This design was run with modified .lib files in place of the original ASAP7 PDK's. Gate delays, capacitances and power were changed (see the excerpt below), so these are not the results of the original ASAP7. The PDK's .lef, .gds and wire RC files are unchanged.

<file path="src/rtl/traffic_intersection.sv">
// Multi-approach intersection controller: serves NUM_DIR signal heads in rotation with all-red clearance.
// Optional DEMAND_SKIP_EN: serve only directions whose vehicle demand has been latched.
module traffic_intersection #(
  parameter int NUM_DIR              = 4,
  parameter int CLK_FREQ_HZ          = 2000,
  parameter int BLINK_HALF_PERIOD_MS = 1,
  parameter int BLINK_GREEN_TICKS    = 3,
  parameter int RED_YELLOW_MS        = 1,
  parameter int ALL_RED_MS           = 2,
  parameter int GREEN_MS_DEF         = 5,
  parameter int YELLOW_MS_DEF        = 2
) (
  input  logic                       clk_i,
  input  logic                       srst_i,
  input  logic [2:0]                 cmd_type_i,
  input  logic                       cmd_val_i,
  input  logic [$clog2(NUM_DIR)-1:0] cmd_addr_i,
  input  logic [15:0]                cmd_data_i,
  input  logic [NUM_DIR-1:0]         demand_i,
  output logic [NUM_DIR-1:0]         red_o,
  output logic [NUM_DIR-1:0]         yellow_o,
  output logic [NUM_DIR-1:0]         green_o,
  output logic [$clog2(NUM_DIR)-1:0] dir_o,
  output logic [2:0]                 state_o
);

  localparam int DW = $clog2(NUM_DIR);
  localparam int CW = DW + 1;

  localparam logic [2:0] ST_OFF          = 3'd0;
  localparam logic [2:0] ST_YELLOW_BLINK = 3'd1;
  localparam logic [2:0] ST_ALL_RED      = 3'd2;
  localparam logic [2:0] ST_RED_YELLOW   = 3'd3;
  localparam logic [2:0] ST_GREEN        = 3'd4;
  localparam logic [2:0] ST_GREEN_BLINK  = 3'd5;
  localparam logic [2:0] ST_YELLOW       = 3'd6;

  localparam logic [2:0] CMD_START      = 3'd0;
  localparam logic [2:0] CMD_OFF        = 3'd1;
  localparam logic [2:0] CMD_BLINK      = 3'd2;
  localparam logic [2:0] CMD_SET_GREEN  = 3'd3;
  localparam logic [2:0] CMD_SET_YELLOW = 3'd5;

  function automatic int ms_to_clk_const(input int ms);
    int c;
    c = (ms * CLK_FREQ_HZ) / 1000;
    if (c < 1) c = 1;
    return c;
  endfunction

  function automatic int sat16(input int c);
    return (c > 65535) ? 65535 : c;
  endfunction

  localparam int ALL_RED_CLK     = ms_to_clk_const(ALL_RED_MS);
  localparam int RED_YELLOW_CLK  = ms_to_clk_const(RED_YELLOW_MS);
  localparam int BLINK_HALF_CLK  = ms_to_clk_const(BLINK_HALF_PERIOD_MS);
  localparam int GREEN_BLINK_CLK = 2 * BLINK_HALF_CLK * BLINK_GREEN_TICKS;

  localparam logic [31:0] ALL_RED_DUR     = 32'(ALL_RED_CLK);
  localparam logic [31:0] RED_YELLOW_DUR  = 32'(RED_YELLOW_CLK);
  localparam logic [31:0] GREEN_BLINK_DUR = 32'(GREEN_BLINK_CLK);
  localparam logic [31:0] BLINK_HALF_DUR  = 32'(BLINK_HALF_CLK);
  localparam logic [31:0] BLINK_PER_DUR   = 32'(2 * BLINK_HALF_CLK);
  localparam logic [31:0] FREQ32          = 32'(CLK_FREQ_HZ);
  localparam logic [15:0] GREEN_DEF_CLK   = 16'(sat16(ms_to_clk_const(GREEN_MS_DEF)));
  localparam logic [15:0] YELLOW_DEF_CLK  = 16'(sat16(ms_to_clk_const(YELLOW_MS_DEF)));
  localparam logic [DW-1:0] DIR_LAST      = DW'(NUM_DIR - 1);

  // Host time in ms -> clocks, saturated to 16 bits; zero would stall a phase so it becomes 1.
  function automatic logic [15:0] cmd_to_clk(input logic [15:0] ms);
    logic [31:0] prod;
    prod = ({16'd0, ms} * FREQ32) / 32'd1000;
    if (prod > 32'd65535) return 16'hFFFF;
    else if (prod == 32'd0) return 16'd1;
    else return prod[15:0];
  endfunction

  logic [2:0]    state_q, state_d;
  logic [DW-1:0] dir_q, dir_d;
  logic [31:0]   timer_q;
  logic [31:0]   blink_q;
  logic [31:0]   cur_dur;
  logic          timer_done;
  logic          restart;
  logic          blink_on;
  logic [15:0]   green_time_q  [NUM_DIR];
  logic [15:0]   yellow_time_q [NUM_DIR];

  logic          cmd_start, cmd_off, cmd_blink;
  logic          addr_ok, set_green, set_yellow;
  logic [31:0]   addr_ext;
  logic [NUM_DIR-1:0] dir_oh;

  assign cmd_start = cmd_val_i && (cmd_type_i == CMD_START);
  assign cmd_off   = cmd_val_i && (cmd_type_i == CMD_OFF);
  assign cmd_blink = cmd_val_i && (cmd_type_i == CMD_BLINK);

  assign addr_ext   = 32'(cmd_addr_i);
  assign addr_ok    = addr_ext < 32'(NUM_DIR);
  assign set_green  = cmd_val_i && (cmd_type_i == CMD_SET_GREEN)
                      && (state_q == ST_YELLOW_BLINK) && addr_ok;
  assign set_yellow = cmd_val_i && (cmd_type_i == CMD_SET_YELLOW)
                      && (state_q == ST_YELLOW_BLINK) && addr_ok;

  assign dir_oh = NUM_DIR'(1) << dir_q;

`ifdef DEMAND_SKIP_EN
  logic [NUM_DIR-1:0] pend_q;
  logic [NUM_DIR-1:0] green_clr;
  logic               start_hold_q;
  logic               pend_found;
  logic [DW-1:0]      pend_dir;
  logic [CW-1:0]      cand;

  // dir already points at d+1 during clearance, so the cyclic search starts at dir itself.
  always_comb begin
    pend_found = 1'b0;
    pend_dir   = dir_q;
    cand       = '0;
    for (int i = 0; i < NUM_DIR; i++) begin
      cand = {1'b0, dir_q} + CW'(i);
      if (cand >= CW'(NUM_DIR)) cand = cand - CW'(NUM_DIR);
      if (!pend_found && pend_q[cand[DW-1:0]]) begin
        pend_found = 1'b1;
        pend_dir   = cand[DW-1:0];
      end
    end
  end

  assign green_clr = ((state_d == ST_GREEN) && (state_q != ST_GREEN)) ? dir_oh : '0;

  always_ff @(posedge clk_i) begin
    if (srst_i) begin
      pend_q       <= '0;
      start_hold_q <= 1'b0;
    end else if (cmd_start) begin
      pend_q       <= '0;
      start_hold_q <= 1'b1;
    end else begin
      pend_q <= (pend_q | demand_i) & ~green_clr;
      if (state_d != ST_ALL_RED) start_hold_q <= 1'b0;
    end
  end
`else
  logic unused_demand;
  assign unused_demand = ^demand_i;
`endif

  always_comb begin
    case (state_q)
      ST_ALL_RED:     cur_dur = ALL_RED_DUR;
      ST_RED_YELLOW:  cur_dur = RED_YELLOW_DUR;
      ST_GREEN:       cur_dur = {16'd0, green_time_q[dir_q]};
      ST_GREEN_BLINK: cur_dur = GREEN_BLINK_DUR;
      ST_YELLOW:      cur_dur = {16'd0, yellow_time_q[dir_q]};
      default:        cur_dur = 32'd1;
    endcase
  end

  assign timer_done = (timer_q >= (cur_dur - 32'd1));

  // Commands win over timer expiry; start/off/blink also restart the timer and blink phase.
  always_comb begin
    state_d = state_q;
    dir_d   = dir_q;
    restart = 1'b0;
    if (cmd_start) begin
      state_d = ST_ALL_RED;
      dir_d   = '0;
      restart = 1'b1;
    end else if (cmd_off) begin
      state_d = ST_OFF;
      restart = 1'b1;
    end else if (cmd_blink) begin
      state_d = ST_YELLOW_BLINK;
      restart = 1'b1;
    end else if (timer_done) begin
      case (state_q)
        ST_ALL_RED: begin
`ifdef DEMAND_SKIP_EN
          if (start_hold_q) begin
            state_d = ST_RED_YELLOW;
          end else if (pend_found) begin
            state_d = ST_RED_YELLOW;
            dir_d   = pend_dir;
          end
`else
          state_d = ST_RED_YELLOW;
`endif
        end
        ST_RED_YELLOW:  state_d = ST_GREEN;
        ST_GREEN:       state_d = ST_GREEN_BLINK;
        ST_GREEN_BLINK: state_d = ST_YELLOW;
        ST_YELLOW: begin
          state_d = ST_ALL_RED;
          dir_d   = (dir_q == DIR_LAST) ? '0 : dir_q + DW'(1);
        end
        default: ;
      endcase
    end
    if (state_d != state_q) restart = 1'b1;
  end

  always_ff @(posedge clk_i) begin
    if (srst_i) begin
      state_q <= ST_OFF;
      dir_q   <= '0;
      timer_q <= '0;
      blink_q <= '0;
      for (int i = 0; i < NUM_DIR; i++) begin
        green_time_q[i]  <= GREEN_DEF_CLK;
        yellow_time_q[i] <= YELLOW_DEF_CLK;
      end
    end else begin
      state_q <= state_d;
      dir_q   <= dir_d;
      if (restart) begin
        timer_q <= '0;
        blink_q <= '0;
      end else begin
        if (!timer_done) timer_q <= timer_q + 32'd1;
        blink_q <= (blink_q >= BLINK_PER_DUR - 32'd1) ? '0 : blink_q + 32'd1;
      end
      if (set_green)  green_time_q[cmd_addr_i]  <= cmd_to_clk(cmd_data_i);
      if (set_yellow) yellow_time_q[cmd_addr_i] <= cmd_to_clk(cmd_data_i);
    end
  end

  // Blink phase starts dark on entry to a blink state.
  assign blink_on = (blink_q >= BLINK_HALF_DUR);

  always_comb begin
    red_o    = '0;
    yellow_o = '0;
    green_o  = '0;
    case (state_q)
      ST_YELLOW_BLINK: yellow_o = blink_on ? '1 : '0;
      ST_ALL_RED:      red_o    = '1;
      ST_RED_YELLOW: begin
        red_o    = '1;
        yellow_o = dir_oh;
      end
      ST_GREEN: begin
        red_o   = ~dir_oh;
        green_o = dir_oh;
      end
      ST_GREEN_BLINK: begin
        red_o   = ~dir_oh;
        green_o = blink_on ? dir_oh : '0;
      end
      ST_YELLOW: begin
        red_o    = ~dir_oh;
        yellow_o = dir_oh;
      end
      default: ;
    endcase
  end

  assign dir_o   = dir_q;
  assign state_o = state_q;

  a_single_mover: assert property (@(posedge clk_i) disable iff (srst_i)
    (state_q != ST_YELLOW_BLINK) |-> $onehot0(yellow_o | green_o));
  a_single_green: assert property (@(posedge clk_i) disable iff (srst_i)
    $onehot0(green_o));

endmodule

</file>
<file path="config.mk">
export PLATFORM = asap7
export DESIGN_NAME = traffic_intersection
export DESIGN_NICKNAME = d
export VERILOG_FILES = /design/src/rtl/traffic_intersection.sv
export SDC_FILE = /design/constraint.sdc
export NUM_CORES = 1
export LEC_CHECK = 0
export BUFFER_PORTS_ARGS = -buffer_cell BUFx2_ASAP7_75t_R
export CORE_MARGIN = 0.5
export CORE_UTILIZATION = 49
export CORNER = TC
export DETAILED_ROUTE_END_ITERATION = 16
export PLACE_DENSITY_LB_ADDON = 0.05
export SETUP_SLACK_MARGIN = 5.0
export SYNTH_ARGS = -nofsm -noshare
export SYNTH_HDL_FRONTEND = slang
export SYNTH_SLANG_ARGS = --single-unit
export TC_NLDM_LIB_FILES = /design/modified/asap7sc7p5t_AO_RVT_TT_nldm_211120.lib /design/modified/asap7sc7p5t_INVBUF_RVT_TT_nldm_220122.lib /design/modified/asap7sc7p5t_OA_RVT_TT_nldm_211120.lib /design/modified/asap7sc7p5t_SIMPLE_RVT_TT_nldm_211120.lib /design/modified/asap7sc7p5t_SEQ_RVT_TT_nldm_220123.lib
</file>
<file path="constraint.sdc">
# times in ps, capacitances in fF
create_clock -name clk_i -period 2070 [get_ports clk_i]
set_input_delay 103.5 -clock clk_i [delete_from_list [all_inputs] [get_ports clk_i]]
set_output_delay 103.5 -clock clk_i [all_outputs]
set_load 1 [all_outputs]
</file>
<file path="asap7_excerpts/config.mk">
# Some lines of asap7/config.mk
# The design's config.mk overrides what is set with ?=.
export DONT_USE_CELLS          = *x1p*_ASAP7* *xp*_ASAP7*
export DONT_USE_CELLS          += SDF* ICG*
export MIN_ROUTING_LAYER       ?= M2
export MIN_CLK_ROUTING_LAYER   ?= M4
export MAX_ROUTING_LAYER       ?= M7
</file>
<file path="asap7_excerpts/tech.lef">
# Some lines of asap7/lef/asap7_tech_1x_201209.lef
LAYER M2
  TYPE ROUTING ;
  DIRECTION HORIZONTAL ;
  WIDTH 0.018 ;
  PITCH 0.045 0.036 ;
END M2
LAYER M3
  TYPE ROUTING ;
  DIRECTION VERTICAL ;
  PITCH 0.036 ;
  WIDTH 0.018 ;
END M3
LAYER M4
  TYPE ROUTING ;
  DIRECTION HORIZONTAL ;
  PITCH 0.048 ;
  WIDTH 0.024 ;
END M4
LAYER M5
  TYPE ROUTING ;
  DIRECTION VERTICAL ;
  PITCH 0.048 ;
  WIDTH 0.024 ;
END M5
LAYER M6
  TYPE ROUTING ;
  DIRECTION HORIZONTAL ;
  PITCH 0.064 ;
  WIDTH 0.032 ;
END M6
LAYER M7
  TYPE ROUTING ;
  DIRECTION VERTICAL ;
  PITCH 0.064 ;
  WIDTH 0.032 ;
  TYPE ROUTING ;
  DIRECTION VERTICAL ;
END M7
# Some lines of asap7/lef/asap7sc7p5t_28_R_1x_220121a.lef
SITE asap7sc7p5t
  CLASS CORE ;
  SIZE 0.054 BY 0.270 ;
END asap7sc7p5t
</file>
<file path="asap7_excerpts/setRC.tcl">
# Some lines of asap7/setRC.tcl
# kohm/um and fF/um, for estimates until the routed wires are extracted.
set_layer_rc -layer M2 -resistance 4.62311E-02 -capacitance 1.84542E-01
set_layer_rc -layer M3 -resistance 3.63251E-02 -capacitance 1.53955E-01
set_layer_rc -layer M4 -resistance 2.03083E-02 -capacitance 1.89434E-01
set_layer_rc -layer M5 -resistance 1.93005E-02 -capacitance 1.71593E-01
set_layer_rc -layer M6 -resistance 1.18619E-02 -capacitance 1.76146E-01
set_layer_rc -layer M7 -resistance 1.25311E-02 -capacitance 1.47030E-01
set_wire_rc -signal -resistance 3.23151E-02 -capacitance 1.73323E-01
set_wire_rc -clock -resistance 5.13971E-02 -capacitance 1.44549E-01
</file>
<file path="asap7_excerpts/modified/cells.lib">
/* modified .lib: these are not the original PDK's values */
/* Excerpt of the modified library that the flow read. Cells: for some kinds of gate, the type with
   the most instances after synthesis of run 1. It also covers part of the worst setup path after
   layout of run 1. Some of that path's arcs have their delay table, with only the index points near
   the path's slews and loads. Where several tables fit an arc's edges, the slowest sets its delay;
   tables that set no delay on this path are left out. Further tables are examples, with their first
   few index points only. All files have the units and conditions of the first. Everything else is
   left out. */
/* /design/modified/asap7sc7p5t_AO_RVT_TT_nldm_211120.lib (modified) */
library (asap7sc7p5t_AO_RVT_TT_nldm_211120) {
  delay_model : table_lookup;
  capacitive_load_unit (1,ff);
  leakage_power_unit : "1pW";
  time_unit : "1ps";
  voltage_unit : "1V";
  input_threshold_pct_fall : 50;
  input_threshold_pct_rise : 50;
  nom_voltage : 0.7;
  output_threshold_pct_fall : 50;
  output_threshold_pct_rise : 50;
  slew_lower_threshold_pct_fall : 10;
  slew_lower_threshold_pct_rise : 10;
  slew_upper_threshold_pct_fall : 90;
  slew_upper_threshold_pct_rise : 90;
  lu_table_template (delay_template_7x7_x1) {
    variable_1 : input_net_transition;
    variable_2 : total_output_net_capacitance;
  }
  cell (AO21x1_ASAP7_75t_R) {
    area : 0.08748;
    leakage_power () {
      value : 302.119;
    }
    pin (Y) {
      direction : output;
      function : "(A1 * A2) + (B)";
    }
    pin (A1) {
      direction : input;
      capacitance : 0.600507;
    }
    pin (A2) {
      direction : input;
      capacitance : 0.615622;
    }
    pin (B) {
      direction : input;
      capacitance : 0.616396;
    }
  }
  cell (AOI221x1_ASAP7_75t_R) {
    area : 0.20412;
    pin (Y) {
      direction : output;
      function : "(!A1 * !B1 * !C) + (!A1 * !B2 * !C) + (!A2 * !B1 * !C) + (!A2 * !B2 * !C)";
      timing () {
        related_pin : "B2";
        timing_sense : negative_unate;
        timing_type : combinational;
        when : "(A1 * !A2 * B1 * !C)";
        cell_fall (delay_template_7x7_x1) {
          index_1 ("20, 40");
          index_2 ("2.88, 5.76");
          values ( \
            "40.8118, 63.9258", \
            "47.5915, 70.7426" \
          );
        }
      }
    }
    pin (A1) {
      direction : input;
      capacitance : 0.952859;
    }
    pin (A2) {
      direction : input;
      capacitance : 0.902299;
    }
    pin (B1) {
      direction : input;
      capacitance : 0.952517;
    }
    pin (B2) {
      direction : input;
      capacitance : 0.908393;
    }
    pin (C) {
      direction : input;
      capacitance : 0.938794;
    }
  }
}
/* /design/modified/asap7sc7p5t_INVBUF_RVT_TT_nldm_220122.lib (modified) */
library (asap7sc7p5t_INVBUF_RVT_TT_nldm_211120) {
  lu_table_template (delay_template_7x7_x1) {
    variable_1 : input_net_transition;
    variable_2 : total_output_net_capacitance;
  }
  cell (BUFx2_ASAP7_75t_R) {
    area : 0.0729;
    leakage_power () {
      value : 275.581;
    }
    pin (Y) {
      direction : output;
      function : "A";
    }
    pin (A) {
      direction : input;
      capacitance : 0.55565;
    }
  }
  cell (BUFx6f_ASAP7_75t_R) {
    area : 0.1458;
    pin (Y) {
      direction : output;
      function : "A";
      timing () {
        related_pin : "A";
        timing_sense : positive_unate;
        timing_type : combinational;
        cell_fall (delay_template_7x7_x1) {
          index_1 ("80, 160, 320");
          index_2 ("46.08, 92.16");
          values ( \
            "116.53, 164.104", \
            "139.675, 187.279", \
            "172.334, 219.511" \
          );
        }
      }
    }
    pin (A) {
      direction : input;
      capacitance : 1.25098;
    }
  }
  cell (INVx1_ASAP7_75t_R) {
    area : 0.04374;
    leakage_power () {
      value : 124.827;
    }
    pin (Y) {
      direction : output;
      function : "!A";
    }
    pin (A) {
      direction : input;
      capacitance : 0.495942;
    }
  }
  cell (INVx3_ASAP7_75t_R) {
    area : 0.0729;
    pin (Y) {
      direction : output;
      function : "!A";
      timing () {
        related_pin : "A";
        timing_sense : negative_unate;
        timing_type : combinational;
        cell_rise (delay_template_7x7_x1) {
          index_1 ("80, 160");
          index_2 ("5.76, 11.52, 23.04");
          values ( \
            "37.8119, 52.9759, 75.1918", \
            "51.6007, 72.5603, 103.583" \
          );
        }
      }
    }
    pin (A) {
      direction : input;
      capacitance : 1.41349;
    }
  }
}
/* /design/modified/asap7sc7p5t_OA_RVT_TT_nldm_211120.lib (modified) */
library (asap7sc7p5t_OA_RVT_TT_nldm_211120) {
  lu_table_template (delay_template_7x7_x1) {
    variable_1 : input_net_transition;
    variable_2 : total_output_net_capacitance;
  }
  power_lut_template (power_template_7x7_x1) {
    variable_1 : input_transition_time;
    variable_2 : total_output_net_capacitance;
  }
  cell (OA211x2_ASAP7_75t_R) {
    area : 0.11664;
    pin (Y) {
      direction : output;
      function : "(A1 * B * C) + (A2 * B * C)";
      timing () {
        related_pin : "A1";
        timing_sense : positive_unate;
        timing_type : combinational;
        cell_fall (delay_template_7x7_x1) {
          index_1 ("20, 40, 80");
          index_2 ("1.44, 2.88");
          values ( \
            "38.4185, 42.7269", \
            "43.8332, 48.0857", \
            "52.7522, 57.2473" \
          );
        }
      }
    }
    pin (A1) {
      direction : input;
      capacitance : 0.507616;
    }
    pin (A2) {
      direction : input;
      capacitance : 0.537584;
    }
    pin (B) {
      direction : input;
      capacitance : 0.409564;
    }
    pin (C) {
      direction : input;
      capacitance : 0.420632;
    }
  }
  cell (OAI21x1_ASAP7_75t_R) {
    area : 0.11664;
    leakage_power () {
      value : 416.052;
    }
    pin (Y) {
      direction : output;
      function : "(!A1 * !A2) + (!B)";
      internal_power () {
        related_pin : "B";
        when : "(!A1 * A2)";
        rise_power (power_template_7x7_x1) {
          index_1 ("5, 10, 20");
          index_2 ("0.72, 1.44");
          values ( \
            "0.496423, 0.501755", \
            "0.481964, 0.49162", \
            "0.47568, 0.478502" \
          );
        }
      }
    }
    pin (A1) {
      direction : input;
      capacitance : 1.1569;
    }
    pin (A2) {
      direction : input;
      capacitance : 0.990597;
    }
    pin (B) {
      direction : input;
      capacitance : 1.30072;
    }
  }
}
/* /design/modified/asap7sc7p5t_SIMPLE_RVT_TT_nldm_211120.lib (modified) */
library (asap7sc7p5t_SIMPLE_RVT_TT_nldm_211120) {
  lu_table_template (delay_template_7x7_x1) {
    variable_1 : input_net_transition;
    variable_2 : total_output_net_capacitance;
  }
  power_lut_template (power_template_7x7_x1) {
    variable_1 : input_transition_time;
    variable_2 : total_output_net_capacitance;
  }
  cell (AND2x2_ASAP7_75t_R) {
    area : 0.08748;
    leakage_power () {
      value : 203.709;
    }
    pin (Y) {
      direction : output;
      function : "(A * B)";
    }
    pin (A) {
      direction : input;
      capacitance : 0.468826;
    }
    pin (B) {
      direction : input;
      capacitance : 0.510532;
    }
  }
  cell (AND4x1_ASAP7_75t_R) {
    area : 0.10206;
    pin (Y) {
      direction : output;
      function : "(A * B * C * D)";
      timing () {
        related_pin : "A";
        timing_sense : positive_unate;
        timing_type : combinational;
        cell_rise (delay_template_7x7_x1) {
          index_1 ("80, 160");
          index_2 ("0.72, 1.44");
          values ( \
            "73.594, 80.8906", \
            "92.0722, 99.4887" \
          );
        }
      }
    }
    pin (A) {
      direction : input;
      capacitance : 0.576781;
    }
    pin (B) {
      direction : input;
      capacitance : 0.535945;
    }
    pin (C) {
      direction : input;
      capacitance : 0.532825;
    }
    pin (D) {
      direction : input;
      capacitance : 0.550746;
    }
  }
  cell (MAJx2_ASAP7_75t_R) {
    area : 0.13122;
    leakage_power () {
      value : 546.662;
    }
    pin (Y) {
      direction : output;
      function : "(A * B) + (A * C) + (B * C)";
      timing () {
        related_pin : "A";
        timing_sense : positive_unate;
        timing_type : combinational;
        cell_rise (delay_template_7x7_x1) {
          index_1 ("5, 10");
          index_2 ("1.44, 2.88, 5.76");
          values ( \
            "32.4917, 38.2572, 48.0467", \
            "34.7034, 40.4575, 50.2465" \
          );
        }
      }
    }
    pin (A) {
      direction : input;
      capacitance : 0.633475;
    }
    pin (B) {
      direction : input;
      capacitance : 1.19537;
    }
    pin (C) {
      direction : input;
      capacitance : 1.01655;
    }
  }
  cell (NAND2x1_ASAP7_75t_R) {
    area : 0.08748;
    leakage_power () {
      value : 168.786;
    }
    pin (Y) {
      direction : output;
      function : "(!A) + (!B)";
      timing () {
        related_pin : "A";
        timing_sense : negative_unate;
        timing_type : combinational;
        cell_rise (delay_template_7x7_x1) {
          index_1 ("5, 10, 20");
          index_2 ("0.72, 1.44");
          values ( \
            "12.8676, 16.5432", \
            "14.9947, 18.791", \
            "19.5309, 23.2556" \
          );
        }
      }
    }
    pin (A) {
      direction : input;
      capacitance : 0.802048;
    }
    pin (B) {
      direction : input;
      capacitance : 0.802168;
    }
  }
  cell (NOR2x1_ASAP7_75t_R) {
    area : 0.08748;
    leakage_power () {
      value : 183.821;
    }
    pin (Y) {
      direction : output;
      function : "(!A * !B)";
      timing () {
        related_pin : "A";
        timing_sense : negative_unate;
        timing_type : combinational;
        cell_rise (delay_template_7x7_x1) {
          index_1 ("5, 10, 20");
          index_2 ("0.72, 1.44, 2.88");
          values ( \
            "10.6356, 13.8507, 20.1845", \
            "12.3586, 15.5991, 21.9659", \
            "15.0944, 18.7002, 25.1011" \
          );
        }
      }
    }
    pin (A) {
      direction : input;
      capacitance : 0.791074;
    }
    pin (B) {
      direction : input;
      capacitance : 0.803572;
    }
  }
  cell (OR3x1_ASAP7_75t_R) {
    area : 0.08748;
    leakage_power () {
      value : 227.209;
    }
    pin (Y) {
      direction : output;
      function : "(A) + (B) + (C)";
      internal_power () {
        related_pin : "C";
        rise_power (power_template_7x7_x1) {
          index_1 ("5, 10");
          index_2 ("0.72, 1.44, 2.88");
          values ( \
            "0.120748, 0.1258, 0.130159", \
            "0.116296, 0.121254, 0.126404" \
          );
        }
      }
    }
    pin (A) {
      direction : input;
      capacitance : 0.544188;
    }
    pin (B) {
      direction : input;
      capacitance : 0.508817;
    }
    pin (C) {
      direction : input;
      capacitance : 0.50908;
    }
  }
  cell (OR4x1_ASAP7_75t_R) {
    area : 0.10206;
    pin (Y) {
      direction : output;
      function : "(A) + (B) + (C) + (D)";
      timing () {
        related_pin : "B";
        timing_sense : positive_unate;
        timing_type : combinational;
        cell_fall (delay_template_7x7_x1) {
          index_1 ("10, 20, 40");
          index_2 ("5.76, 11.52");
          values ( \
            "79.8921, 107.503", \
            "82.9415, 110.533", \
            "89.4586, 116.988" \
          );
        }
      }
    }
    pin (A) {
      direction : input;
      capacitance : 0.548481;
    }
    pin (B) {
      direction : input;
      capacitance : 0.507707;
    }
    pin (C) {
      direction : input;
      capacitance : 0.503955;
    }
    pin (D) {
      direction : input;
      capacitance : 0.521853;
    }
  }
  cell (TIELOx1_ASAP7_75t_R) {
    area : 0.04374;
    leakage_power () {
      value : 3.57607;
    }
    pin (L) {
      direction : output;
      function : "0";
    }
  }
  cell (XNOR2x2_ASAP7_75t_R) {
    area : 0.16038;
    leakage_power () {
      value : 636.285;
    }
    pin (Y) {
      direction : output;
      function : "(A * B) + (!A * !B)";
      timing () {
        related_pin : "A";
        timing_sense : positive_unate;
        timing_type : combinational;
        when : "B";
        cell_rise (delay_template_7x7_x1) {
          index_1 ("5, 10, 20");
          index_2 ("1.44, 2.88, 5.76");
          values ( \
            "24.5785, 28.7265, 35.8499", \
            "25.8744, 30.0219, 37.1467", \
            "28.3977, 32.5314, 39.6297" \
          );
        }
      }
    }
    pin (A) {
      direction : input;
      capacitance : 1.11855;
    }
    pin (B) {
      direction : input;
      capacitance : 1.0814;
    }
  }
}
/* /design/modified/asap7sc7p5t_SEQ_RVT_TT_nldm_220123.lib (modified) */
library (asap7sc7p5t_SEQ_RVT_TT_nldm_220123) {
  lu_table_template (delay_template_7x7) {
    variable_1 : input_net_transition;
    variable_2 : total_output_net_capacitance;
  }
  power_lut_template (passive_power_template_7x1) {
    variable_1 : input_transition_time;
  }
  cell (DFFHQNx1_ASAP7_75t_R) {
    area : 0.2916;
    leakage_power () {
      value : 312.442;
    }
    pin (QN) {
      direction : output;
      function : "IQN";
    }
    pin (CLK) {
      direction : input;
      capacitance : 0.422515;
      internal_power () {
        when : "(!D * !QN)";
        fall_power (passive_power_template_7x1) {
          index_1 ("5, 10");
          values ( \
            "0.665651, 0.66167" \
          );
        }
      }
    }
    pin (D) {
      direction : input;
      capacitance : 0.497352;
    }
    ff (IQN,IQNN) {
      clocked_on : "CLK";
      next_state : "!D";
    }
  }
  cell (DFFHQNx3_ASAP7_75t_R) {
    area : 0.32076;
    pin (QN) {
      direction : output;
      function : "IQN";
      timing () {
        related_pin : "CLK";
        timing_sense : non_unate;
        timing_type : rising_edge;
        cell_fall (delay_template_7x7) {
          index_1 ("20, 40, 80");
          index_2 ("23.04, 46.08");
          values ( \
            "220.397, 277.025", \
            "231.492, 288.124", \
            "246.8, 303.346" \
          );
        }
      }
    }
    pin (CLK) {
      direction : input;
      capacitance : 0.422983;
    }
    pin (D) {
      direction : input;
      capacitance : 0.497225;
    }
    ff (IQN,IQNN) {
      clocked_on : "CLK";
      next_state : "!D";
    }
  }
}
</file>
# results with the modified .lib
### Use of the excerpt's cells after synthesis of run 1

Instances and area:

| cell type | number | total area (µm²) |
|---|---|---|
| DFFHQNx1 | 199 | 58.028 |
| OR3x1 | 125 | 10.935 |
| OAI21x1 | 120 | 13.997 |
| INVx1 | 77 | 3.368 |
| OA211x2 | 67 | 7.815 |
| AO21x1 | 67 | 5.861 |
| NAND2x1 | 61 | 5.336 |
| BUFx2 | 61 | 4.447 |
| AND2x2 | 48 | 4.199 |
| NOR2x1 | 34 | 2.974 |
| OR4x1 | 26 | 2.654 |
| XNOR2x2 | 21 | 3.368 |
| AND4x1 | 20 | 2.041 |
| BUFx6f | 7 | 1.021 |
| AOI221x1 | 3 | 0.612 |
| MAJx2 | 2 | 0.262 |
| INVx3 | 1 | 0.073 |
| TIELOx1 | 1 | 0.044 |
| other types (25) | 234 | 26.215 |
| total | 1174 | 153.250 |

### Worst setup path after layout of run 1, arc by arc

Extracted parasitics: loads include the wires, and delays are computed at the effective capacitance, not at the whole load.

| launch | value |
|---|---|
| kind | register to register |
| launch clock arrival | 179.5 ps |

Arcs:

| cell type | timing arc | transitions | input wire delay (ps) | slew at the input (ps) | load (fF) | arc delay (ps) | arrival at the output (ps) |
|---|---|---|---|---|---|---|---|
| DFFHQNx3 | CLK to QN | rise to fall | 0.0 | 35.3 | 33.60 | 245.9 | 425.4 |
| BUFx6f | A to Y | fall to fall | 3.4 | 218.3 | 49.65 | 143.8 | 572.7 |
| INVx3 | A to Y | fall to rise | 9.7 | 140.2 | 19.41 | 79.1 | 661.6 |
| AND2x2 | B to Y | rise to rise | 4.8 | 126.7 | 2.15 | 74.3 | 740.7 |
| AOI221x1 | B2 to Y | rise to fall | 0.2 | 30.9 | 3.80 | 51.5 | 792.3 |
| OR2x2 | B to Y | fall to fall | 1.0 | 87.1 | 2.90 | 64.7 | 858.0 |
| OR4x1 | B to Y | fall to fall | 0.4 | 25.9 | 5.95 | 85.5 | 944.0 |
| OR3x1 | A to Y | fall to fall | 0.3 | 71.0 | 10.05 | 104.8 | 1049.1 |
| AND4x1 | D to Y | fall to fall | 3.7 | 111.8 | 1.26 | 72.6 | 1125.3 |
| OA211x2 | A1 to Y | fall to fall | 0.1 | 24.8 | 1.31 | 39.3 | 1164.7 |
| OR4x1 | D to Y | fall to fall | 0.2 | 16.2 | 1.70 | 61.7 | 1226.5 |
| AO21x1 | B to Y | fall to fall | 0.2 | 29.9 | 0.78 | 37.8 | 1264.5 |
| OA222x2 | B1 to Y | fall to fall | 0.1 | 14.7 | 35.07 | 98.8 | 1363.4 |
| OAI21x1 | B to Y | fall to rise | 2.5 | 147.4 | 2.59 | 39.1 | 1405.0 |
| OA211x2 | A2 to Y | rise to rise | 0.5 | 49.3 | 27.29 | 91.6 | 1497.1 |
| AND4x1 | A to Y | rise to rise | 19.4 | 159.8 | 0.60 | 90.8 | 1607.3 |

| at the end point | value |
|---|---|
| arrival | 1607.4 ps |
| required time | 2219.0 ps |
| slack | 611.6 ps |

# results with the modified .lib
==> results.toml, run 1 <==
[timing]
period_share_pct = 70.5
setup_viol = 0
finalMaxSlewViolations = 0
fin_skew_ps = 12.2
rsz0062_at_grt = "no"
fin_crit_ps = 1458
worst_slew_pin_slew_ps = 266
fmax_mhz = 686
hold_violations = 0
max_slew_margin_pct = 16.9
fin_setup_tns_ps = 0

[detailed_routing]
firstDrtPassIters = 4
first_iter_violations = 263
antenna_left = 0
drcViolationCount = 0
vias_per_cell = 8.14
wl_mm = 3.48
wire_per_inst_um = 2.56
via_count = 11100

[die]
num_rows = 65
die-area_um2 = 349
start_util_pct = 49.6
die_h_um = 18.7
pin_count = 45
core_um2 = 309
die_width_um = 18.7

[synthesis]
synth_compound_area_share_pct = 26.8
postSynthAreaPerCell_um2 = 0.131
syn_area_um2 = 153
yosysSeqAreaShare_pct = 37.9
ys_seq_elements = 199
synth_flop_cell = "DFFHQNx1"
yosysWarnings = 1
synth.distinct_cells = 43
synthAdderAreaFrac_pct = 0.171
synth-simple-area-share_pct = 25.6
synth_comb_area_leader = "compound AO/OA/AOI/OAI gates"
async_reset_ff_share_pct = 0
synthCells = 1174
synthXorXnorAreaFrac_pct = 2.72

[status]
status = "finished clean"

[setup_path]
setup.worst_path.start_class = "flop"
reg2reg_slack_ps = 612
cp-endpoint = "timer_q[9]"
path_max_fanout = 59
path_cells = "BUFx6f, INVx3, AND2x2, AOI221x1, OR2x2, OR4x1, OR3x1, AND4x1, OA211x2, OR4x1, AO21x1, OA222x2, OAI21x1, OA211x2, AND4x1"
path_delay_family = "simple AND/OR/NAND/NOR gates"
arrival_ps = 1607
cp_num_buf_inv = 2
worst_path_max_delay_cell = "DFFHQNx3"
worst-setup-path-type = "reg2reg"
ff2ff_path_depth = 15
critPathMaxStageDelay_ps = 246
endpoint_kind = "flop"
cp.depth = 15
critPathRequiredTime_ps = 2219
rr_endpoint = "timer_q[9]"

[power]
p_leak_nw = 354
ir_worst_vdd_uv = 670
finalPower_w = 0.000275
p_per_area_nw_per_um2 = 1690

[cells_and_area]
final_util_pct = 52.8
final_common_cell = "DFFHQNx1"
num_antenna_cells = 0
drive_gt1_share_pct = 28.6
fin_cells = 1361
syn2layout_area_growth_pct = 6.36
layout_common_cells = "DFFHQNx1, OR3x1, OAI21x1, INVx1"
layout.nets = 1246

[clock_tree]
cts_root_buf = "BUFx4"
cts_resized = 0
numCtsBuffers = 17
cts_setup_buffers = 0
clk_latency_ps = 182
htree_levels = 4
cts.sinks = 199
cts.clk_slew.worst_paths_ps = 35
cts_tree = "built"
max-clock-path-buffers = 2

[global_routing]
grt_max_degree = 60
grt-busiest-layer = "M2"
grt_util_m3_pct = 23.2
grt_pass1_wl_mm = 5.19
grt_pass1_vias = 9471
track_usage_pct = 12.2
use_m4_pct = 2.44
grt-ovfl-total = 0
m2_usage_pct = 31.5

[place]
hpwlAfterDp_mm = 2.28
port_buffers = 40
routabilityCongestion = 0.565
place_inst = 1304

[worst_hold_path]
hp-class = "in2reg"
worstHoldPathCells = 2

[flow_run]
cap_violations = 0
[synthesized netlist by cell type (4+ instances only)]
master / number / area (um^2)
AND2x2: 48 / 4.20
AND3x1: 40 / 3.50
AND3x4: 8 / 1.63
AND4x1: 20 / 2.04
AND5x1: 6 / 0.700
AO21x1: 67 / 5.86
AO32x1: 11 / 1.28
AOI211x1: 4 / 0.700
AOI21x1: 25 / 2.92
BUFx2: 61 / 4.45
BUFx3: 12 / 1.05
BUFx6f: 7 / 1.02
DFFHQNx1: 199 / 58.0
INVx1: 77 / 3.37
NAND2x1: 61 / 5.34
NOR2x1: 34 / 2.97
OA211x2: 67 / 7.81
OA21x2: 49 / 5.00
OAI21x1: 120 / 14.0
OAI22x1: 5 / 0.729
OR2x2: 35 / 3.06
OR3x1: 125 / 10.9
OR4x1: 26 / 2.65
OR5x1: 14 / 1.63
XNOR2x2: 21 / 3.37
XOR2x2: 5 / 0.802
[flip-flops by register name, indices dropped and copies added (netlist names), named ones only]
register and cells:
dir_o 2, state_o 3, blink_q 32, green_time_q 64
timer_q 32, yellow_time_q 64
[per-stage QoR]
step / worst slack (ps) / hold slack, ps / cell area (um^2)
final: 612 / 12.6 / 163
after global routing: 566 / 0.204 / 163
after CTS: 629 / 1.06 / 163
after detailed placement: 646 / 96.2 / 156
after floorplan: 1027 / 93.1 / 155
after global placement: 650 / 95.1 / 156
[worst min path at each step]
stage	start	end	slack, ps
after floorplan	green_time_q[3][2]	green_time_q[3][2]	93
after global placement	yellow_time_q[3][10]	yellow_time_q[3][10]	95
after detailed placement	yellow_time_q[3][12]	yellow_time_q[3][12]	96
after CTS	cmd_addr_i[0]	green_time_q[2][6]	1
after global routing	cmd_data_i[3]	green_time_q[0][4]	0.2
final	srst_i	state_o[1]	13
[area by class of cell]
class | instances | area [um^2]
fillers | 1647 | 146
multi-input cells | 813 | 84.8
flip-flops and latches | 199 | 58.1
repair buffers | 78 | 5.96
clock buffers | 20 | 4.16
well taps | 130 | 3.79
inverters | 79 | 3.50
clock inverters | 12 | 1.43
tie cells | 30 | 1.31
[per-layer routing]
metal	share of wire [%]	wire length, um
M3	47	1650
M7	0	0
M2	43	1490
M4	8.3	288
M6	0	0
M5	1.4	49
[logic make-up (layout without fill, tap and decap cells)]
family,count (synthesis),count (layout)
AO/OA/AOI/OAI,364,364
XOR/XNOR,26,26
adder cells (fa/ha/maj),2,2
buffers and inverters,161,189
flip-flops,199,199
other,1,30
AND/OR/NAND/NOR,421,421
[worst register-to-register path: stages, from the launching register on]
cell	delay (ps)
DFFHQNx3	246
BUFx6f	147
INVx3	89
AND2x2	79
AOI221x1	52
OR2x2	66
OR4x1	86
OR3x1	105
AND4x1	76
OA211x2	39
OR4x1	62
AO21x1	38
OA222x2	99
OAI21x1	42
OA211x2	92
AND4x1	110
[what timing repair did]
| item | in CTS | in global routing |
|---|---|---|
| setup endpoints to repair | 0 | 0 |
| hold buffers | 22 | 3 |
| endpoints found under the hold margin | 115 | 4 |
[power breakdown]
group	internal (W)	switching [W]	total, W	leakage, nW
clock network	0.0000792	0.0000403	0.000119	15.3
logic	0.0000111	0.0000122	0.0000236	279
registers	0.000132	0.000000685	0.000132	59.7
(Power assumes the default switching activity.)
==> run 2, diff against run 1 <==
==> constraint.sdc (replaced) <==
# times in ps, capacitances in fF
create_clock -name clk_i -period 1390 [get_ports clk_i]
set_input_delay 69.5 -clock clk_i [delete_from_list [all_inputs] [get_ports clk_i]]
set_output_delay 69.5 -clock clk_i [all_outputs]
set_load 1 [all_outputs]
# results with the modified .lib
==> run 2 against run 1 <==
  * Die area unchanged
  * Utilization increased by 0.93 points
  * Sequential power increased by 49%
  * Clock power increased by 67%
  * First-iteration DRC count increased by 19%
  * Clock skew increased by 0.35 ps
  * Register-to-register slack got worse by 470 ps
  * Hold slack got worse by 1.4 ps
  * Highest routed layer unchanged
==> results.toml, run 2 (synthesis results as in run 1) <==
[timing]
fin_setup_tns_ps = 0
max_slew_margin_pct = 12.7
worst_slew_pin_slew_ps = 279
fmax_mhz = 802
fin_skew_ps = 12.6
fin_crit_ps = 1247
period_share_pct = 89.7
setup_viol = 0
rsz0062_at_grt = "no"
finalMaxSlewViolations = 0
hold_violations = 0

[detailed_routing]
vias_per_cell = 7.99
drcViolationCount = 0
firstDrtPassIters = 4
first_iter_violations = 312
wl_mm = 3.45
antenna_left = 0
via_count = 11100
wire_per_inst_um = 2.49

[place]
hpwlAfterDp_mm = 2.26
place_inst = 1309
routabilityCongestion = 0.561
placed_area_um2 = 156
port_buffers = 40

[power]
switchingPower_w = 0.0000815
clock_power_share_pct = 45.9
p_leak_nw = 362
swShare_pct = 18.8
p_per_area_nw_per_um2 = 2620
p_int_w = 0.000352
power.share.sequential_pct = 45.5
ir_worst_vdd_uv = 1270
comb_power_share_pct = 8.7

[flow_run]
cap_violations = 0

[die]
pin_count = 45
num_rows = 65
start_util_pct = 49.6
die_h_um = 18.7
core_um2 = 309
die_width_um = 18.7
die-area_um2 = 349

[setup_path]
worst_path_max_delay_cell = "DFFHQNx3"
path_delay_family = "simple AND/OR/NAND/NOR gates"
critPathMaxStageDelay_ps = 147
worst-setup-path-type = "reg2reg"
path_cells = "BUFx3, AND2x2, AOI221x1, OR2x2, OR4x1, OR3x1, AND4x1, OA211x2, OR4x1, AO21x1, OA222x2, BUFx3, AND3x1, OR3x1, AOI21x1, BUFx2"
critPathRequiredTime_ps = 1544
path_max_fanout = 41
cp_num_buf_inv = 3
setup.worst_path.start_class = "flop"
endpoint_kind = "flop"
arrival_ps = 1401

[cells_and_area]
num_antenna_cells = 0
fin_cells = 1388
design_area_um2 = 166
layout_common_cells = "DFFHQNx1, OR3x1, OAI21x1, BUFx2, INVx1"
final_common_cell = "DFFHQNx1"
syn2layout_area_growth_pct = 8.24
drive_gt1_share_pct = 30.4
reg_top3 = "green_time_q (64), yellow_time_q (64)"
layout.nets = 1273

[global_routing]
track_usage_pct = 12.3
grt-ovfl-total = 0
grt_pass1_wl_mm = 5.24
grt_pass1_vias = 9661
grt_max_degree = 58

[clock_tree]
cts_resized = 0
max-clock-path-buffers = 2
numCtsBuffers = 17
cts_tree = "built"
clk_latency_ps = 183
htree_levels = 4
cts.sinks = 199
cts_root_buf = "BUFx4"
cts.clk_slew.worst_paths_ps = 36

[status]
status = "finished clean"

[worst_hold_path]
hp-class = "in2reg"
==> run 2: cell types whose count changed in the layout (fill, tap and decap cells not counted) <==
cell,delta
CKINVDCx5p33,+1
BUFx3,+5
BUFx8,-1
CKINVDCx6p67,-1
CKINVDCx8,+1
INVx1,-3
BUFx24,+1
BUFx10,+2
BUFx2,+22
==> run 2: path summary, 6_finish.rpt <==
| path | start | to | slack [ps] | cells past startpoint |
|---|---|---|---|---|
| worst max-delay path | flop | state_o[1] | 143 | 16 |
| worst min-delay path | cmd_data_i[8] | yellow_time_q[1][9] | 11 | 5 |
| worst max register to register | flop | state_o[1] | 143 | 16 |
| worst min register to register | yellow_time_q[3][11] | yellow_time_q[3][11] | 94 | 1 |
==> run 2: timing repair <==
item                                   in CTS  in global routing
hold buffers                               46                  1
setup buffers                               0                  0
endpoints found under the hold margin     132                  4
==> run 2: cell type report <==
cell class | instances | area [um^2]
flip-flops and latches | 199 | 58.1
clock inverters | 10 | 1.59
fillers | 1646 | 143
tie cells | 30 | 1.31
well taps | 130 | 3.79
multi-input cells | 813 | 84.8
inverters | 79 | 3.50
clock buffers | 22 | 4.83
repair buffers | 105 | 8.00
==> run 2: layer usage <==
layer	GRT usage [%]	up-vias	wire length (um)
M4	2.71	65	332
M6	0	0	0
M5	2.18	0	49
M3	22.9	624	1610
M1	-	4299	-
M7	0	-	0
M2	32.1	6099	1460
==> run 2: power by group through the flow <==
stage | logic (W) | registers, W | clock network (W)
after global routing | 0.0000390 | 0.000197 | 0.000206
after global placement | 0.0000340 | 0.000206 | 0
final | 0.0000376 | 0.000197 | 0.000199
after CTS | 0.0000374 | 0.000197 | 0.000201
after floorplan | 0.0000305 | 0.000206 | 0
after detailed placement | 0.0000340 | 0.000206 | 0
==> run 2: per-stage QoR <==
step / worst slack (ps) / total power, W / hold WS (ps) / util, %
after floorplan: 347 / 0.000236 / 72.7 / -
after global placement: 186 / 0.000240 / 95.2 / 50.5
after detailed placement: 183 / 0.000240 / 95.5 / 50.5
after CTS: 150 / 0.000435 / 3.37 / 53.7
after global routing: 104 / 0.000442 / 2.99 / 53.7
final: 143 / 0.000434 / 11.3 / 53.7
==> run 2: tightest hold or removal path, stage by stage <==
cell and delay, ps:
BUFx2 28, BUFx2 37, BUFx2 41, NOR2x1 39, OAI21x1 16
==> run 3, diff against run 2 <==
--- a/config.mk
+++ b/config.mk
@@ -6,6 +6,7 @@
 export NUM_CORES = 1
 export LEC_CHECK = 0
 export BUFFER_PORTS_ARGS = -buffer_cell BUFx2_ASAP7_75t_R
+export CORE_ASPECT_RATIO = 0.5
 export CORE_MARGIN = 0.5
 export CORE_UTILIZATION = 49
 export CORNER = TC
# results with the modified .lib
==> run 3 against run 2 <==
  * Register-to-register slack better by 15 ps
  * Critical path depth is 2 lower
  * Count of clock-buffer cells in the layout is 4 lower
  * Die area is 0.62% higher
  * Highest routed layer unchanged
  * Power is 14% higher
  * Sequential cell count stayed put
==> results.toml, run 3 (synthesis results as in run 1) <==
[power]
p_per_area_nw_per_um2 = 2940
p_leak_nw = 370
finalPower_w = 0.000493
ir_worst_vdd_uv = 1680

[clock_tree]
cts_resized = 0
cts.clk_slew.worst_paths_ps = 33
clk_latency_ps = 174
cts_root_buf = "BUFx8"
cts_setup_buffers = 0
numCtsBuffers = 17
cts.sinks = 199
cts_tree = "built"
htree_levels = 4
max-clock-path-buffers = 2

[global_routing]
grt_pass1_vias = 9794
grt-ovfl-total = 0
grt_pass1_wl_mm = 5.28
track_usage_pct = 12.3
grt_max_degree = 55

[timing]
rsz0062_at_grt = "no"
fin_skew_ps = 20.2
fmax_mhz = 812
setup_viol = 0
max_slew_margin_pct = 14.3
fin_setup_tns_ps = 0
finalMaxSlewViolations = 0
worst_slew_pin_slew_ps = 274
hold_violations = 0
whs_ps = 6.66
fin_crit_ps = 1232
period_share_pct = 88.6
layout_setup_ws_ps = 158

[die]
start_util_pct = 49.5
die_width_um = 26.0
die_h_um = 13.5
pin_count = 45
core_um2 = 310
die-area_um2 = 351
num_rows = 46

[detailed_routing]
via_count = 11200
m4_length_um = 329
m2_length_mm = 1.46
firstDrtPassIters = 4
wl_mm = 3.52
vias_per_cell = 8.33
antenna_left = 0
m3_length_mm = 1.67
first_iter_violations = 280
drcViolationCount = 0
top_layer = "M5"
wire_per_inst_um = 2.62

[place]
place_inst = 1270
routabilityCongestion = 0.568
hpwlAfterDp_mm = 2.37
place_ws_ps = 183
port_buffers = 40

[setup_path]
critPathMaxStageDelay_ps = 176
critPathRequiredTime_ps = 1523
cp_common_cell = "OA211x2"
path_max_fanout = 35
path_delay_family = "compound AO/OA/AOI/OAI gates"
setup.worst_path.start_class = "flop"
worst-setup-path-type = "reg2reg"
cp_num_buf_inv = 1
cp.depth = 14
ff2ff_path_depth = 14
arrival_ps = 1365
path_cells = "BUFx3, OA211x2, OR4x1, AO32x1, OR3x1, OR3x1, AND4x1, OA211x2, OR4x1, AO21x1, OA222x2, AOI21x1, OA211x2, AND4x1"
worst_path_max_delay_cell = "DFFHQNx3"
endpoint_kind = "flop"

[cells_and_area]
num_antenna_cells = 0
final_common_cell = "DFFHQNx1"
reg_top3 = "green_time_q (64), yellow_time_q (64)"
layout.nets = 1265
layout_common_cells = "DFFHQNx1, OR3x1, OAI21x1, BUFx2, INVx1"
drive_gt1_share_pct = 30.0
fin_cells = 1342
nFillCells = 1566
syn2layout_area_growth_pct = 9.44

[flow_run]
cap_violations = 0

[worst_hold_path]
worstHoldPathCells = 5
hp-class = "in2reg"

[status]
status = "finished clean"
## run 3: report_power, final
group	switching, W	internal (W)
logic	0.0000182	0.0000180
registers	0.00000109	0.000196
clock network	0.0000824	0.000177
total	0.000102	0.000391
## run 3: repair_timing
action / 4_1_cts / 5_1_grt
hold buffers: 40 / 0
endpoints found under the setup margin: 0 / 0
hold endpoints to repair: 127 / 0
## run 3: worst min-delay path: stages
cell and delay (ps):
BUFx2 31, NAND2x1 26, AOI21x1 27, OR2x2 38, AOI21x1 13
## run 3: through the flow
step | instance area (um^2) | util, %
2_1_floorplan | 155 | -
3_3_place_gp | 155 | 50.0
3_5_place_dp | 155 | 50.0
4_1_cts | 168 | 54.1
5_1_grt | 168 | 54.1
6_report | 168 | 54.1
## run 3: final timing paths
kind	start	end	slack [ps]
worst max-delay path	flop	timer_q[9]	158
worst min-delay path	cmd_val_i	state_o[2]	7
worst max register to register	flop	timer_q[9]	158
worst min register to register	yellow_time_q[3][13]	yellow_time_q[3][13]	93
## run 3: metal layers
metal | up-vias | global-route usage, %
M1 | 4283 | -
M2 | 6212 | 30.4
M3 | 613 | 24.0
M4 | 70 | 2.99
M5 | 0 | 2.05
M6 | 0 | 0
M7 | - | 0
## run 3: layout make-up
class | instances | area (um^2) | share of cell area, %
clock buffers | 18 | 5.74 | 3.43
clock inverters | 14 | 4.21 | 2.51
inverters | 79 | 3.50 | 2.09
multi-input cells | 813 | 84.8 | 50.6
flip-flops and latches | 199 | 58.1 | 34.6
well taps | 92 | 2.68 | 1.60
tie cells | 30 | 1.31 | 0.782
repair buffers | 97 | 7.41 | 4.42
